**config.mk**
```make
export PLATFORM = asap7
export DESIGN_NAME = timer_bank
export DESIGN_NICKNAME = d
export VERILOG_FILES = /design/src/rtl/timer_bank.sv
export SDC_FILE = /design/constraint.sdc
export NUM_CORES = 1
export LEC_CHECK = 0
export BUFFER_PORTS_ARGS = -buffer_cell BUFx3_ASAP7_75t_R
export CAP_MARGIN = 25
export CORE_ASPECT_RATIO = 1.75
export CORE_UTILIZATION = 40
export CORNER = BC
export DETAILED_ROUTE_END_ITERATION = 6
export PLACE_DENSITY = 0.62
export SLEW_MARGIN = 30
export SYNTH_ARGS = -nofsm -noshare
export SYNTH_HDL_FRONTEND = slang
export SYNTH_SLANG_ARGS = --single-unit
```
**constraint.sdc**
```tcl
# times in ps, capacitances in fF
create_clock -name clk_i -period 600 [get_ports clk_i]
set_input_delay 30 -clock clk_i [delete_from_list [all_inputs] [get_ports clk_i]]
set_output_delay 30 -clock clk_i [all_outputs]
set_load 1 [all_outputs]
```
**src/rtl/timer_bank.sv**
```systemverilog
// -----------------------------------------------------------------------------
// timer_bank
//   A bank of independent down-counting timers behind a 16-bit word-addressed
//   register file. Each channel has a prescaler, a reload value, a live counter
//   and a pending flag. A channel can run periodically or as a one-shot, and it
//   raises a level interrupt when its pending flag and interrupt enable are set.
//
//   Register map per channel (word address = {channel, reg}):
//     0 CTRL   : [0] EN, [1] ONESHOT, [2] IE, [15:8] PRESCALE
//     1 RELOAD : [CNT_W-1:0] reload value
//     2 COUNT  : [CNT_W-1:0] live counter (write loads it, clears prescaler)
//     3 STATUS : [0] PEND (write 1 to clear), [1] EN (read-only mirror)
//
// Ports
//   clk_i      : clock, all state changes on the rising edge
//   reset_i    : asynchronous active-high reset
//   addr_i     : word address, channel = addr_i[ADDR_W-1:2], reg = addr_i[1:0]
//   data_i     : write data
//   write_i    : single-cycle write strobe
//   read_i     : single-cycle read strobe
//   data_o     : registered read data, updated only by a read
//   irq_o      : per-channel interrupt, PEND & IE
//   irq_any_o  : OR of irq_o
// -----------------------------------------------------------------------------
module timer_bank #(
   parameter int CHANNELS = 4,
   parameter int CNT_W    = 16,
   parameter int ADDR_W   = 5
) (
   input  logic                clk_i,
   input  logic                reset_i,
   input  logic [ADDR_W-1:0]   addr_i,
   input  logic [15:0]         data_i,
   input  logic                write_i,
   input  logic                read_i,
   output logic [15:0]         data_o,
   output logic [CHANNELS-1:0] irq_o,
   output logic                irq_any_o
);

   typedef enum logic [1:0] {
      REG_CTRL   = 2'd0,
      REG_RELOAD = 2'd1,
      REG_COUNT  = 2'd2,
      REG_STATUS = 2'd3
   } reg_sel_e;

   typedef struct packed {
      logic [7:0] prescale;
      logic       ie;
      logic       oneshot;
      logic       en;
   } ctrl_t;

   localparam logic [CNT_W-1:0] CNT_ONE = CNT_W'(1);

   logic [ADDR_W-3:0]   ch_idx;
   reg_sel_e            reg_sel;
   logic [CHANNELS-1:0] hit;
   logic [15:0]         rd_word [CHANNELS];
   logic [15:0]         rd_data;

   assign ch_idx  = addr_i[ADDR_W-1:2];
   assign reg_sel = reg_sel_e'(addr_i[1:0]);

   // CTRL bits [7:3] have no function; they are accepted and dropped.
   logic unused_data;
   assign unused_data = ^data_i[7:3];

   for (genvar g = 0; g < CHANNELS; g++) begin : g_chan
      ctrl_t            ctrl;
      logic [CNT_W-1:0] reload;
      logic [CNT_W-1:0] count;
      logic [7:0]       presc;
      logic             pend;

      logic             wr_ctrl;
      logic             wr_reload;
      logic             wr_count;
      logic             wr_status;
      logic             tick;
      logic             expire;
      logic [15:0]      word;

      // Out-of-range channel indices never match any g, so they read 0 and
      // their writes fall on the floor.
      assign hit[g]    = (int'(ch_idx) == g);
      assign wr_ctrl   = write_i && hit[g] && (reg_sel == REG_CTRL);
      assign wr_reload = write_i && hit[g] && (reg_sel == REG_RELOAD);
      assign wr_count  = write_i && hit[g] && (reg_sel == REG_COUNT);
      assign wr_status = write_i && hit[g] && (reg_sel == REG_STATUS);

      assign tick   = ctrl.en && (presc == ctrl.prescale);
      // A COUNT write on a tick cycle takes precedence, so it suppresses the
      // expiry side effects (PEND set, reload, one-shot disable).
      assign expire = tick && !wr_count && (count == '0);

      // NOTE: sequential state uses non-blocking assignments so every register
      // samples the pre-edge values of the others, independent of statement order.
      always_ff @(posedge clk_i or posedge reset_i) begin
         if (reset_i) begin
            // NOTE: every channel register is reset, not just the enables; a
            // stale COUNT or PEND would otherwise leak out after reset release.
            ctrl   <= '0;
            reload <= '0;
            count  <= '0;
            presc  <= '0;
            pend   <= 1'b0;
         end else begin
            // Prescaler: restarts on COUNT write, on EN 0->1, and after each tick.
            if (wr_count || (wr_ctrl && data_i[0] && !ctrl.en) || tick) begin
               presc <= '0;
            end else if (ctrl.en) begin
               presc <= presc + 8'd1;
            end

            if (wr_count) begin
               count <= data_i[CNT_W-1:0];
            end else if (tick) begin
               if (count != '0) begin
                  count <= count - CNT_ONE;
               end else if (!ctrl.oneshot) begin
                  count <= reload;
               end
            end

            if (wr_reload) begin
               reload <= data_i[CNT_W-1:0];
            end

            // A CTRL write overrides the one-shot auto-disable; both paths
            // leave EN at 0 when software is clearing it.
            if (wr_ctrl) begin
               ctrl <= '{prescale: data_i[15:8], ie: data_i[2],
                         oneshot: data_i[1], en: data_i[0]};
            end else if (expire && ctrl.oneshot) begin
               ctrl.en <= 1'b0;
            end

            // Setting wins over a simultaneous write-1-to-clear.
            if (expire) begin
               pend <= 1'b1;
            end else if (wr_status && data_i[0]) begin
               pend <= 1'b0;
            end
         end
      end

      // NOTE: combinational blocks assign a default first so no path leaves
      // the output unassigned, which would infer a latch.
      always_comb begin
         word = '0;
         unique case (reg_sel)
            REG_CTRL:   word = {ctrl.prescale, 5'b0, ctrl.ie, ctrl.oneshot, ctrl.en};
            REG_RELOAD: word[CNT_W-1:0] = reload;
            REG_COUNT:  word[CNT_W-1:0] = count;
            REG_STATUS: word[1:0] = {ctrl.en, pend};
         endcase
      end

      assign rd_word[g] = word;
      assign irq_o[g]   = pend & ctrl.ie;
   end

   always_comb begin
      rd_data = '0;
      for (int c = 0; c < CHANNELS; c++) begin
         if (hit[c]) begin
            rd_data = rd_word[c];
         end
      end
   end

   // Read data is captured from the pre-edge register values, so a read
   // coinciding with a write to the same register returns the old value.
   always_ff @(posedge clk_i or posedge reset_i) begin
      if (reset_i) begin
         data_o <= '0;
      end else if (read_i) begin
         data_o <= rd_data;
      end
   end

   assign irq_any_o = |irq_o;

endmodule

```
==> out/qor.txt, run 1 <==
WS Path Type: register to register
Synth cell types: 40
CTS tree: done
# IOs: 46
DRT M2 WL: 1914 µm
Worst-Skew Late Latency: 65 ps
area leader, netlist: DFFASRHQNx1
Resized cells post-CTS: 0
Starting Density: 40.33%
Synth warnings: 1
worst reg2reg startpoint: g_chan[1].count[1]$_DFFE_PP0P_
Net Switching: 0.7270 mW
H-tree depth: 1
worst-path fanout max: 19
total clock sinks: 224
Syn-to-layout area delta: 8.925%
area of the mapped netlist: 211.4 µm²
Routed WL per cell: 3.208 µm
post-synthesis sequential area ratio: 40.17%
total track usage: 11.61%
setup TNS: 0 ps
FF/Latch Area: 84.91 µm²
CTS Root Cell: BUFx8
largest net degree at the start of global routing: 84
RePlAce Congestion: 0.6226
fraction of layout cells with a size suffix above 1: 28.49%
multi-input logic area: 113.2 µm²
cell row count: 112
Port Buffers: 45
top post-synthesis cells by area: DFFASRHQNx1, OA21x2, NAND2x1, AO21x1, BUFx2
delay-heaviest family, CP: simple AND/OR/NAND/NOR gates
DRC viols: 0
Core ar.: 524.2 µm²
final slew viol count: 0
Post-DRT Antenna Nets: 0
Hold Path Class: input port to register
max-cap viol count: 0
Critical Path Source: g_chan[1].count[1]$_DFFE_PP0P_
outcome: complete, no violations
final global-route overflow total: 0
Static Leak: 122.2 nW
die width: 19.38 µm
chip height: 32.41 µm
post-route minimum period: 349.2 ps
Post-Layout Cell Count: 1916
setup violators final: 0
cells after synthesis: 1492
Gate power share: 36.7%
Net Sw Frac: 34.35%
clk slew on worst S/H paths: 19 ps
Slowest-stage cell, CP: AOI211x1
Worst EP arrival: 397 ps
WL final: 6147 µm
routed length on M4: 491 µm
DIE AREA: 628.0 µm²
Vias/cell: 8.312
WP buf/inv: 0
Clock Skew: 7.508 ps
Least-Margin Pin Slew: 207.4 ps
placed cell count: 1871
fin crit share: 58.20%
vias in the first global route: 13600
Inserted Diodes: 0
CP endpoint kind: register
Fmax: 2.864 GHz
Min-Delay Startpoint: data_i[6]
PwrDens: 9192 mW/mm²
crit path cell chain: AND4x2 > AND5x2 > AOI211x1 > NOR2x2 > OA21x2
RSZ-0062 raised after global routing: false
CP required: 648 ps
CTS Buf Count: 13
Filler Cell Count: 2670
Nets: 1711
Longest Clk Path Bufs: 3
sequential power share: 43.6%
CP Launch Type: register
Final HPWL DP: 4473 µm
M3 WL: 3588 µm
Slew Limit Headroom: 35.18%
Power Internal: 1.389 mW
1st-iter DRT viols: 524
delay of the slowest cell on the worst path: 88 ps
Clock Power Share: 19.8%
Final Hold Viols: 0
syn avg cell area: 0.1417 µm²
post-synth top area share: 40.17%
drt pass-1 iters: 6
first-pass GRT wire length: 8726 µm
Yosys reg bits: 224
VDD IR max: 2.459 mV
via count: 15930
cells in the mapped netlist:
cell and count:
AND2x2 77, AND3x1 70, AND4x1 27, AND4x2 1
AND5x1 8, AND5x2 3, AO21x1 105, AO221x1 12
AO221x2 2, AO222x2 1, AO22x1 13, AO31x2 1
AO32x1 29, AOI211x1 7, AOI21x1 32, AOI221x1 1
AOI22x1 7, BUFx2 108, BUFx3 13, BUFx4f 1
BUFx6f 3, DFFASRHQNx1 224, INVx1 86, NAND2x1 144
NAND2x2 1, NAND3x1 5, NOR2x1 26, NOR2x2 1
OA211x2 46, OA21x2 131, OA222x2 6, OA22x2 23
OAI21x1 45, OAI22x1 47, OR2x2 15, OR3x1 90
OR4x1 10, TIEHIx1 1, XNOR2x2 29, XOR2x2 41
worst paths after layout:
| check | end | slack, ps | depth (start not counted) |
|---|---|---|---|
| max | g_chan[1].count[0]$_DFFE_PP0P_ | 251 | 5 |
| min | g_chan[1].reload[6]$_DFFE_PP0P_ | 3 | 3 |
| max reg2reg | g_chan[1].count[0]$_DFFE_PP0P_ | 251 | 5 |
| min reg2reg | data_o[4]$_DFFE_PP0P_ | 40 | 1 |
| max in group asynchronous | g_chan[3].count[2]$_DFFE_PP0P_ | 463 | 6 |
| min in group asynchronous | g_chan[2].reload[14]$_DFFE_PP0P_ | 6 | 5 |
cell families (layout without fill, tap and decap cells):
group,count (synthesis),after routing,synth area share (%)
compound gates,508,508,27.52
xor+xnor,70,70,5.311
buf+inv,211,188,6.304
flops,224,224,40.17
other cells,1,224,0.02069
simple gates,478,478,20.68
worst reg2reg max path, stage by stage, from the launching register on:
cell	delay, ps
DFFASRHQNx1	60
AND4x2	40
AND5x2	41
AOI211x1	89
NOR2x2	73
OA21x2	30
sequential cells by signal, indices dropped and copies added, names as in the netlist:
register       cells
data_o            16
g_chan.pend        4
g_chan.count      64
g_chan.ctrl       44
g_chan.reload     64
g_chan.presc      32
repair_timing:
item / CTS / global route
endpoints found under the hold margin: 112 / 24
setup buffers: 0 / 0
hold buffers: 20 / 3
power groups by stage:
stage	combinational (mW)	clock, mW	sequential [mW]
after detailed placement	0.763	0	0.933
final	0.776	0.418	0.923
after global placement	0.757	0	0.931
after CTS	0.769	0.422	0.921
after floorplan	0.716	0	0.879
after global routing	0.800	0.435	0.931
per-layer routing:
| layer | up-vias | part of all wire (%) | GRT usage [%] |
|---|---|---|---|
| M1 | 5467 | - | - |
| M2 | 9349 | 31 | 23.37 |
| M3 | 1030 | 58 | 28.57 |
| M4 | 75 | 8.0 | 1.319 |
| M5 | 2 | 2.3 | 2.201 |
| M6 | 2 | 0 | 0 |
| M7 | - | 0.13 | 0 |
per-stage QoR:
| step | power, mW | cell area (µm²) | hold slack (ps) | utilization (%) | worst slack, ps |
|---|---|---|---|---|---|
| floorplan | 1.594 | 221.1 | 33.67 | - | 145.0 |
| global placement | 1.688 | 223.2 | 39.20 | 42.58 | 261.2 |
| finish | 2.117 | 230.3 | 2.729 | 43.93 | 250.8 |
| global route | 2.166 | 230.3 | 0.6367 | 43.93 | 242.3 |
| detailed placement | 1.695 | 223.4 | 39.64 | 42.62 | 260.5 |
| CTS | 2.111 | 229.7 | 0.2717 | 43.83 | 258.9 |
final cells by class:
type | instances | share of cell area [%]
Multi-Input combinational cell | 1056 | 49.15
Sequential cell | 224 | 36.88
Tie cell | 224 | 4.255
Timing Repair Buffer | 81 | 3.134
Tap cell | 224 | 2.837
Clock buffer | 17 | 1.976
Inverter | 86 | 1.646
Clock inverter | 4 | 0.1266
cells in the final DEF (no fill, tap or decap), types with 2 or more instances in the layout:
cell type / n
XOR2x2: 41
BUFx3: 54
BUFx16f: 11
NAND3x1: 5
OR4x1: 10
TIEHIx1: 224
BUFx6f: 2
AO22x1: 13
BUFx12: 2
BUFx2: 23
OR2x2: 15
NAND2x1: 143
AO221x2: 2
AND3x1: 70
NAND2x2: 2
AO32x1: 29
OA222x2: 6
INVx3: 5
AOI22x1: 7
OA22x2: 23
NOR2x1: 26
BUFx8: 5
OA211x2: 46
OA21x2: 131
OAI22x1: 47
XNOR2x2: 29
AND5x1: 8
OR3x1: 90
AO21x1: 105
AND4x1: 27
OAI21x1: 45
AND5x2: 3
DFFASRHQNx1: 224
AND2x2: 77
AOI21x1: 32
AO221x1: 12
INVx1: 85
AOI211x1: 7
Note: power is estimated with default switching activity, not from simulation.
==> run 2: changes to the inputs <==
--- a/config.mk
+++ b/config.mk
@@ -11,7 +11,7 @@
 export CORE_UTILIZATION = 40
 export CORNER = BC
 export DETAILED_ROUTE_END_ITERATION = 6
-export PLACE_DENSITY = 0.62
+export PLACE_DENSITY = 0.64
 export SLEW_MARGIN = 30
 export SYNTH_ARGS = -nofsm -noshare
 export SYNTH_HDL_FRONTEND = slang
==> constraint.sdc (replaced) <==
# times in ps, capacitances in fF
create_clock -name clk_i -period 280 [get_ports clk_i]
set_input_delay 14 -clock clk_i [delete_from_list [all_inputs] [get_ports clk_i]]
set_output_delay 14 -clock clk_i [all_outputs]
set_load 1 [all_outputs]
==> run 2 against run 1 <==
- count of clock-buffer cells in the layout is 3 higher
- combinational power is 130% higher
- largest power group unchanged
- global-route usage is 0.94 points higher
- worst hold slack worse by 1.5 ps
- sequential share of layout area is 1.1 points lower
- via count is 5.1% higher
- first-iteration DRC count is 31% lower
- final cell count is 4.4% higher
- highest routed layer is now M5
- critical path depth is 2 higher
- cell area is 3.0% higher
- flip-flop and latch count stayed put
==> out/qor.txt, run 2 (synthesis results as in run 1) <==
Final HPWL DP: 4678 µm (+4.6%)
Routed WL per cell: 3.311 µm (+3.2%)
first-pass GRT wire length: 9342 µm (+7.1%)
CP required: 328 ps (-320 ps)
RSZ-0062 raised after global routing: false
drt pass-1 iters: 4 (-2)
# IOs: 46 (unchanged)
worst hold slack: 1.260 ps (-1.469 ps)
Power Total: 4.610 mW (+120%)
Post-DRT Antenna Nets: 0 (unchanged)
Nets: 1796 (+5.0%)
setup violators final: 0 (unchanged)
Clock Skew: 10.09 ps (+2.578 ps)
DRC viols: 0 (unchanged)
max-cap viol count: 0 (unchanged)
WS Path Type: register to register
post-route minimum period: 260.7 ps (-88.54 ps)
multi-input logic area: 113.2 µm² (unchanged)
outcome: complete, no violations
CTS tree: done
final slew viol count: 0 (unchanged)
worst-path fanout max: 11 (-8)
worst reg2reg startpoint: g_chan[2].presc[0]$_DFFE_PP0P_
setup TNS: 0 ps (unchanged)
CTS Root Cell: BUFx8
H-tree depth: 1 (unchanged)
Hold Path Class: input port to register
CTS Buf Count: 13 (unchanged)
Slowest-stage cell, CP: DFFASRHQNx1
Reg-to-Reg End: g_chan[2].count[4]$_DFFE_PP0P_
total track usage: 12.55% (+0.94 points)
largest net degree at the start of global routing: 66 (-21%)
Fmax: 3.836 GHz (+34%)
clk slew on worst S/H paths: 17 ps (-2 ps)
Resized cells post-CTS: 0 (unchanged)
crit path cell chain: XOR2x2 > OR4x1 > OR4x1 > BUFx3 > AO21x1 > AO21x1 > OAI22x1
WL final: 6625 µm (+7.8%)
Filler Cell Count: 2637 (-1.2%)
DIE AREA: 628.0 µm² (unchanged)
vias in the first global route: 14420 (+6.0%)
CP Launch Type: register
fraction of layout cells with a size suffix above 1: 31.91% (+3.4 points)
Worst EP arrival: 309 ps (-88 ps)
die width: 19.38 µm (unchanged)
Starting Density: 40.33% (unchanged)
Longest Clk Path Bufs: 3 (unchanged)
Static Leak: 129.1 nW (+5.6%)
worst hold stages: 4 (+1)
RePlAce Congestion: 0.6401 (+2.8%)
CP endpoint kind: register
Core ar.: 524.2 µm² (unchanged)
Port Buffers: 45 (unchanged)
delay of the slowest cell on the worst path: 57 ps (-31 ps)
VDD IR max: 6.004 mV (+140%)
1st-iter DRT viols: 363 (-31%)
fin crit share: 93.10% (+35 points)
Largest regs: g_chan.count x64, g_chan.reload x64, g_chan.ctrl x44
Min-Delay Startpoint: data_i[10]
Reg2Reg Depth: 7 (+2)
chip height: 32.41 µm (unchanged)
cell row count: 112 (unchanged)
Vias/cell: 8.367 (+0.67%)
Syn-to-layout area delta: 12.16%
Worst-Skew Late Latency: 68 ps (+3 ps)
PwrDens: 19450 mW/mm² (+110%)
Hold Path End: g_chan[0].ctrl[5]$_DFFE_PP0P_
total clock sinks: 224 (unchanged)
final global-route overflow total: 0 (unchanged)
via count: 16740 (+5.1%)
Final Hold Viols: 0 (unchanged)
Inserted Diodes: 0 (unchanged)
Least-Margin Pin Slew: 123.1 ps (-84.35 ps)
FF/Latch Area: 84.91 µm² (unchanged)
Slew Limit Headroom: 61.54% (+26 points)
commonest non-fill, non-tap cells in the layout: DFFASRHQNx1, TIEHIx1, NAND2x1
worst reg2reg setup slack: 19 ps (-231 ps)
-- run 2: routing by layer --
metal  track usage (%)  up-vias  wire, µm
M1                   -     5637         -
M2               24.51     9742      1912
M3               29.70     1215      3729
M4               2.061      149       655
M5               4.119        0       327
M6                   0        0         0
M7                   0        -         0
-- run 2: how the worst max path moves through the flow --
stage	start	to	slack [ps]	cells after the start
3_5_place_dp	g_chan[2].presc[0]$_DFFE_PP0P_	g_chan[2].count[4]$_DFFE_PP0P_	30	7
5_1_grt	g_chan[2].presc[0]$_DFFE_PP0P_	g_chan[2].count[4]$_DFFE_PP0P_	17	7
4_1_cts	g_chan[2].presc[0]$_DFFE_PP0P_	g_chan[2].count[4]$_DFFE_PP0P_	24	7
3_3_place_gp	g_chan[2].presc[0]$_DFFE_PP0P_	g_chan[2].count[1]$_DFFE_PP0P_	33	7
6_report	g_chan[2].presc[0]$_DFFE_PP0P_	g_chan[2].count[4]$_DFFE_PP0P_	19	7
2_1_floorplan	g_chan[1].count[1]$_DFFE_PP0P_	g_chan[1].count[1]$_DFFE_PP0P_	42	6
-- run 2: worst max-delay path: cells and delay by family, from the launching register on --
family                 cells  cell delay, ps
flip-flops                 1              57
AO/OA/AOI/OAI              3              73
buffers and inverters      1              21
AND/OR/NAND/NOR            2              59
XOR/XNOR                   1              27
-- run 2: stage by stage --
step	util, %	setup slack, ps	std cells	cell area, µm²
3_3_place_gp	43.61	33.06	1929	228.6
6_report	45.23	19.32	2001	237.1
4_1_cts	45.23	23.65	2001	237.1
5_1_grt	45.23	16.74	2001	237.1
3_5_place_dp	43.61	29.55	1929	228.6
2_1_floorplan	-	42.32	1715	221.2
-- run 2: final cells by class --
cell class	instances	area share [%]
multi-input combinational	1056	47.73
sequential	224	35.81
timing repair buffer	166	5.934
tie	224	4.132
tap	224	2.755
clock buffer	20	1.968
inverter	86	1.605
clock inverter	1	0.06149
-- run 2: where the power goes --
part / total [mW] / switching [mW] / internal [mW] / leakage [nW]
Combinational: 1.79 / 0.741 / 1.05 / 97.4
Sequential: 1.92 / 0.405 / 1.51 / 27.0
Clock: 0.901 / 0.440 / 0.461 / 4.63
-- run 2: timing repair --
item / CTS / global route
setup buffers: 0 / 0
hold endpoints to repair: 309 / 0
hold buffers: 51 / 0
==> run 3: changes to the inputs <==
--- a/config.mk
+++ b/config.mk
@@ -8,8 +8,10 @@
 export BUFFER_PORTS_ARGS = -buffer_cell BUFx3_ASAP7_75t_R
 export CAP_MARGIN = 25
 export CORE_ASPECT_RATIO = 1.75
+export CORE_MARGIN = 1
 export CORE_UTILIZATION = 40
 export CORNER = BC
+export CTS_BUF_LIST = BUFx2_ASAP7_75t_R BUFx4_ASAP7_75t_R BUFx8_ASAP7_75t_R
 export DETAILED_ROUTE_END_ITERATION = 6
 export PLACE_DENSITY = 0.64
 export SLEW_MARGIN = 30
==> run 3 against run 2 <==
- maximum frequency up 2.2%
- critical path depth did not move
- final cell count increased by 1.0%
- register-to-register slack improved by 6 ps
- worst hold slack improved by 1.7 ps
- flip-flop and latch count is the same
- count of clock-buffer cells in the layout up 19
- via count grew 0.44%
- combinational power about the same
- cell area increased by 0.58%
- wire length increased by 0.24%
- first-iteration DRC count rose by 6.9%
- critical endpoint unchanged
- largest cell class unchanged
- largest power group unchanged
==> out/qor.txt, run 3 (synthesis results as in run 1) <==
total clock sinks: 224 (unchanged)
DRT M2 WL: 1881 µm (-1.6%)
WS Path Type: register to register
WL final: 6641 µm (+0.24%)
Fmax: 3.921 GHz (+2.2%)
CP required: 328 ps (about the same)
clk slew on worst S/H paths: 13 ps (-4 ps)
Clock Skew: 3.883 ps (-6.202 ps)
placed cell count: 1929 (unchanged)
chip height: 32.41 µm (unchanged)
Slowest-stage cell, CP: DFFASRHQNx1
Core ar.: 524.2 µm² (unchanged)
Nets: 1808 (+0.67%)
M4 Use GR: 2.067% (+0.0063 points)
fin crit share: 91.08% (-2.0 points)
RSZ-0062 raised after global routing: false
RePlAce Congestion: 0.6401 (unchanged)
delay of the slowest cell on the worst path: 56 ps (about the same)
Final HPWL DP: 4678 µm (unchanged)
pre-CTS setup slack: 29.55 ps (unchanged)
M3 usage: 29.71% (about the same)
Starting Density: 40.33% (unchanged)
1st-iter DRT viols: 388 (+6.9%)
worst-path fanout max: 11 (unchanged)
Post-DRT Antenna Nets: 0 (unchanged)
Clock Power Share: 20.8% (+1.3 points)
Inserted Diodes: 0 (unchanged)
setup violators final: 0 (unchanged)
fraction of layout cells with a size suffix above 1: 32.70% (+0.80 points)
Net Switching: 1.582 mW (-0.17%)
Longest Clk Path Bufs: 3 (unchanged)
fin util: 45.49% (+0.26 points)
CTS tree: done
largest net degree at the start of global routing: 66 (unchanged)
die width: 19.38 µm (unchanged)
drt pass-1 iters: 4 (unchanged)
Resized cells post-CTS: 0 (unchanged)
final slew viol count: 0 (unchanged)
PwrDens: 19650 mW/mm² (+1.1%)
via count: 16820 (+0.44%)
setup TNS: 0 ps (unchanged)
H-tree depth: 1 (unchanged)
Vias/cell: 8.317 (-0.60%)
Worst-Skew Late Latency: 64 ps (-4 ps)
commonest non-fill, non-tap cells in the layout: DFFASRHQNx1, TIEHIx1, NAND2x1
sequential power share: 41.0% (-0.6 points)
DIE AREA: 628.0 µm² (unchanged)
Post-Layout Cell Count: 2022 (+1.0%)
Slew Limit Headroom: 59.33% (-2.2 points)
Syn-to-layout area delta: 12.81%
Reg2Reg Depth: 7 (unchanged)
total track usage: 12.62% (+0.069 points)
Static Leak: 129.6 nW (+0.41%)
M2 Use GR: 24.56% (+0.048 points)
Gate power share: 38.2% (-0.7 points)
post-route minimum period: 255.0 ps (-5.642 ps)
worst hold stages: 5 (+1)
gr busiest metal: M3
# IOs: 46 (unchanged)
cell row count: 112 (unchanged)
post-route setup slack: 24.96 ps (+5.642 ps)
CTS Root Cell: BUFx8
first-pass GRT wire length: 9390 µm (+0.51%)
vias in the first global route: 14600 (+1.2%)
VDD IR max: 5.831 mV (-2.9%)
Final Hold Viols: 0 (unchanged)
Net Sw Frac: 33.76% (-0.62 points)
Hold Path Class: input port to register
Power Internal: 3.104 mW (+2.6%)
Port Buffers: 45 (unchanged)
M3 WL: 3720 µm (-0.24%)
Worst EP arrival: 303 ps (-6 ps)
Post-CTS Setup Inserts: 0 (unchanged)
CP endpoint kind: register
max-cap viol count: 0 (unchanged)
Least-Margin Pin Slew: 130.1 ps (+7.076 ps)
CP Launch Type: register
outcome: complete, no violations
routed length on M4: 679 µm (+3.7%)
Routed WL per cell: 3.284 µm (-0.80%)
final global-route overflow total: 0 (unchanged)
Largest regs: g_chan.count x64, g_chan.reload x64, g_chan.ctrl x44
CTS Buf Count: 25 (+12)
crit path cell chain: XOR2x2 > OR4x1 > OR4x1 > BUFx3 > AO21x1 > AO21x1 > OAI22x1
DRC viols: 0 (unchanged)
[run 3: per-layer routing]
| metal | up-vias | part of all wire, % |
|---|---|---|
| M7 | - | 0 |
| M6 | 2 | 0.015 |
| M5 | 4 | 5.4 |
| M4 | 184 | 10 |
| M3 | 1233 | 56 |
| M2 | 9724 | 28 |
| M1 | 5670 | - |
[run 3: worst paths after layout]
check | startpoint | endpoint | slack (ps)
worst max-delay path | g_chan[2].presc[0]$_DFFE_PP0P_ | g_chan[2].count[4]$_DFFE_PP0P_ | 25
worst min-delay path | data_i[10] | g_chan[3].count[10]$_DFFE_PP0P_ | 3
worst max register to register | g_chan[2].presc[0]$_DFFE_PP0P_ | g_chan[2].count[4]$_DFFE_PP0P_ | 25
worst min register to register | data_o[4]$_DFFE_PP0P_ | data_o[4]$_DFFE_PP0P_ | 39
max in group asynchronous | reset_i | g_chan[1].count[14]$_DFFE_PP0P_ | 228
min in group asynchronous | reset_i | g_chan[0].reload[3]$_DFFE_PP0P_ | 4
[run 3: stage by stage]
| stage | hold WS (ps) | area [µm²] | power [mW] |
|---|---|---|---|
| after floorplan | 17.67 | 221.2 | 3.402 |
| after global routing | 0.8700 | 238.5 | 4.801 |
| final | 2.982 | 238.5 | 4.686 |
| after detailed placement | 23.42 | 228.6 | 3.690 |
| after CTS | 1.070 | 238.5 | 4.675 |
| after global placement | 23.21 | 228.6 | 3.670 |
[run 3: critical path, delay by kind of cell, from the launching register on]
family,cells,cell delay (ps)
simple gates,2,59
buf+inv,1,21
xor+xnor,1,27
compound gates,3,73
flops,1,56
[run 3: power groups by stage]
stage          sequential (mW)  clock (mW)  combinational, mW
3_3_place_gp              1.93           0               1.74
6_report                  1.92       0.974               1.79
3_5_place_dp              1.94           0               1.75
5_1_grt                   1.94        1.01               1.85
4_1_cts                   1.92       0.979               1.78
2_1_floorplan             1.87           0               1.53
[run 3: what timing repair did]
item | in CTS | in global routing
endpoints found under the hold margin | 311 | 0
endpoints found under the setup margin | 0 | 0
hold buffers | 51 | 0
[run 3: layout make-up]
cell class / instances / area (µm²)
fill: 2664 / 285.7
multi-input combinational: 1056 / 113.2
sequential: 224 / 84.91
timing repair buffer: 166 / 14.07
tie: 224 / 9.798
tap: 224 / 6.532
clock buffer: 39 / 6.007
inverter: 86 / 3.805
clock inverter: 3 / 0.1750
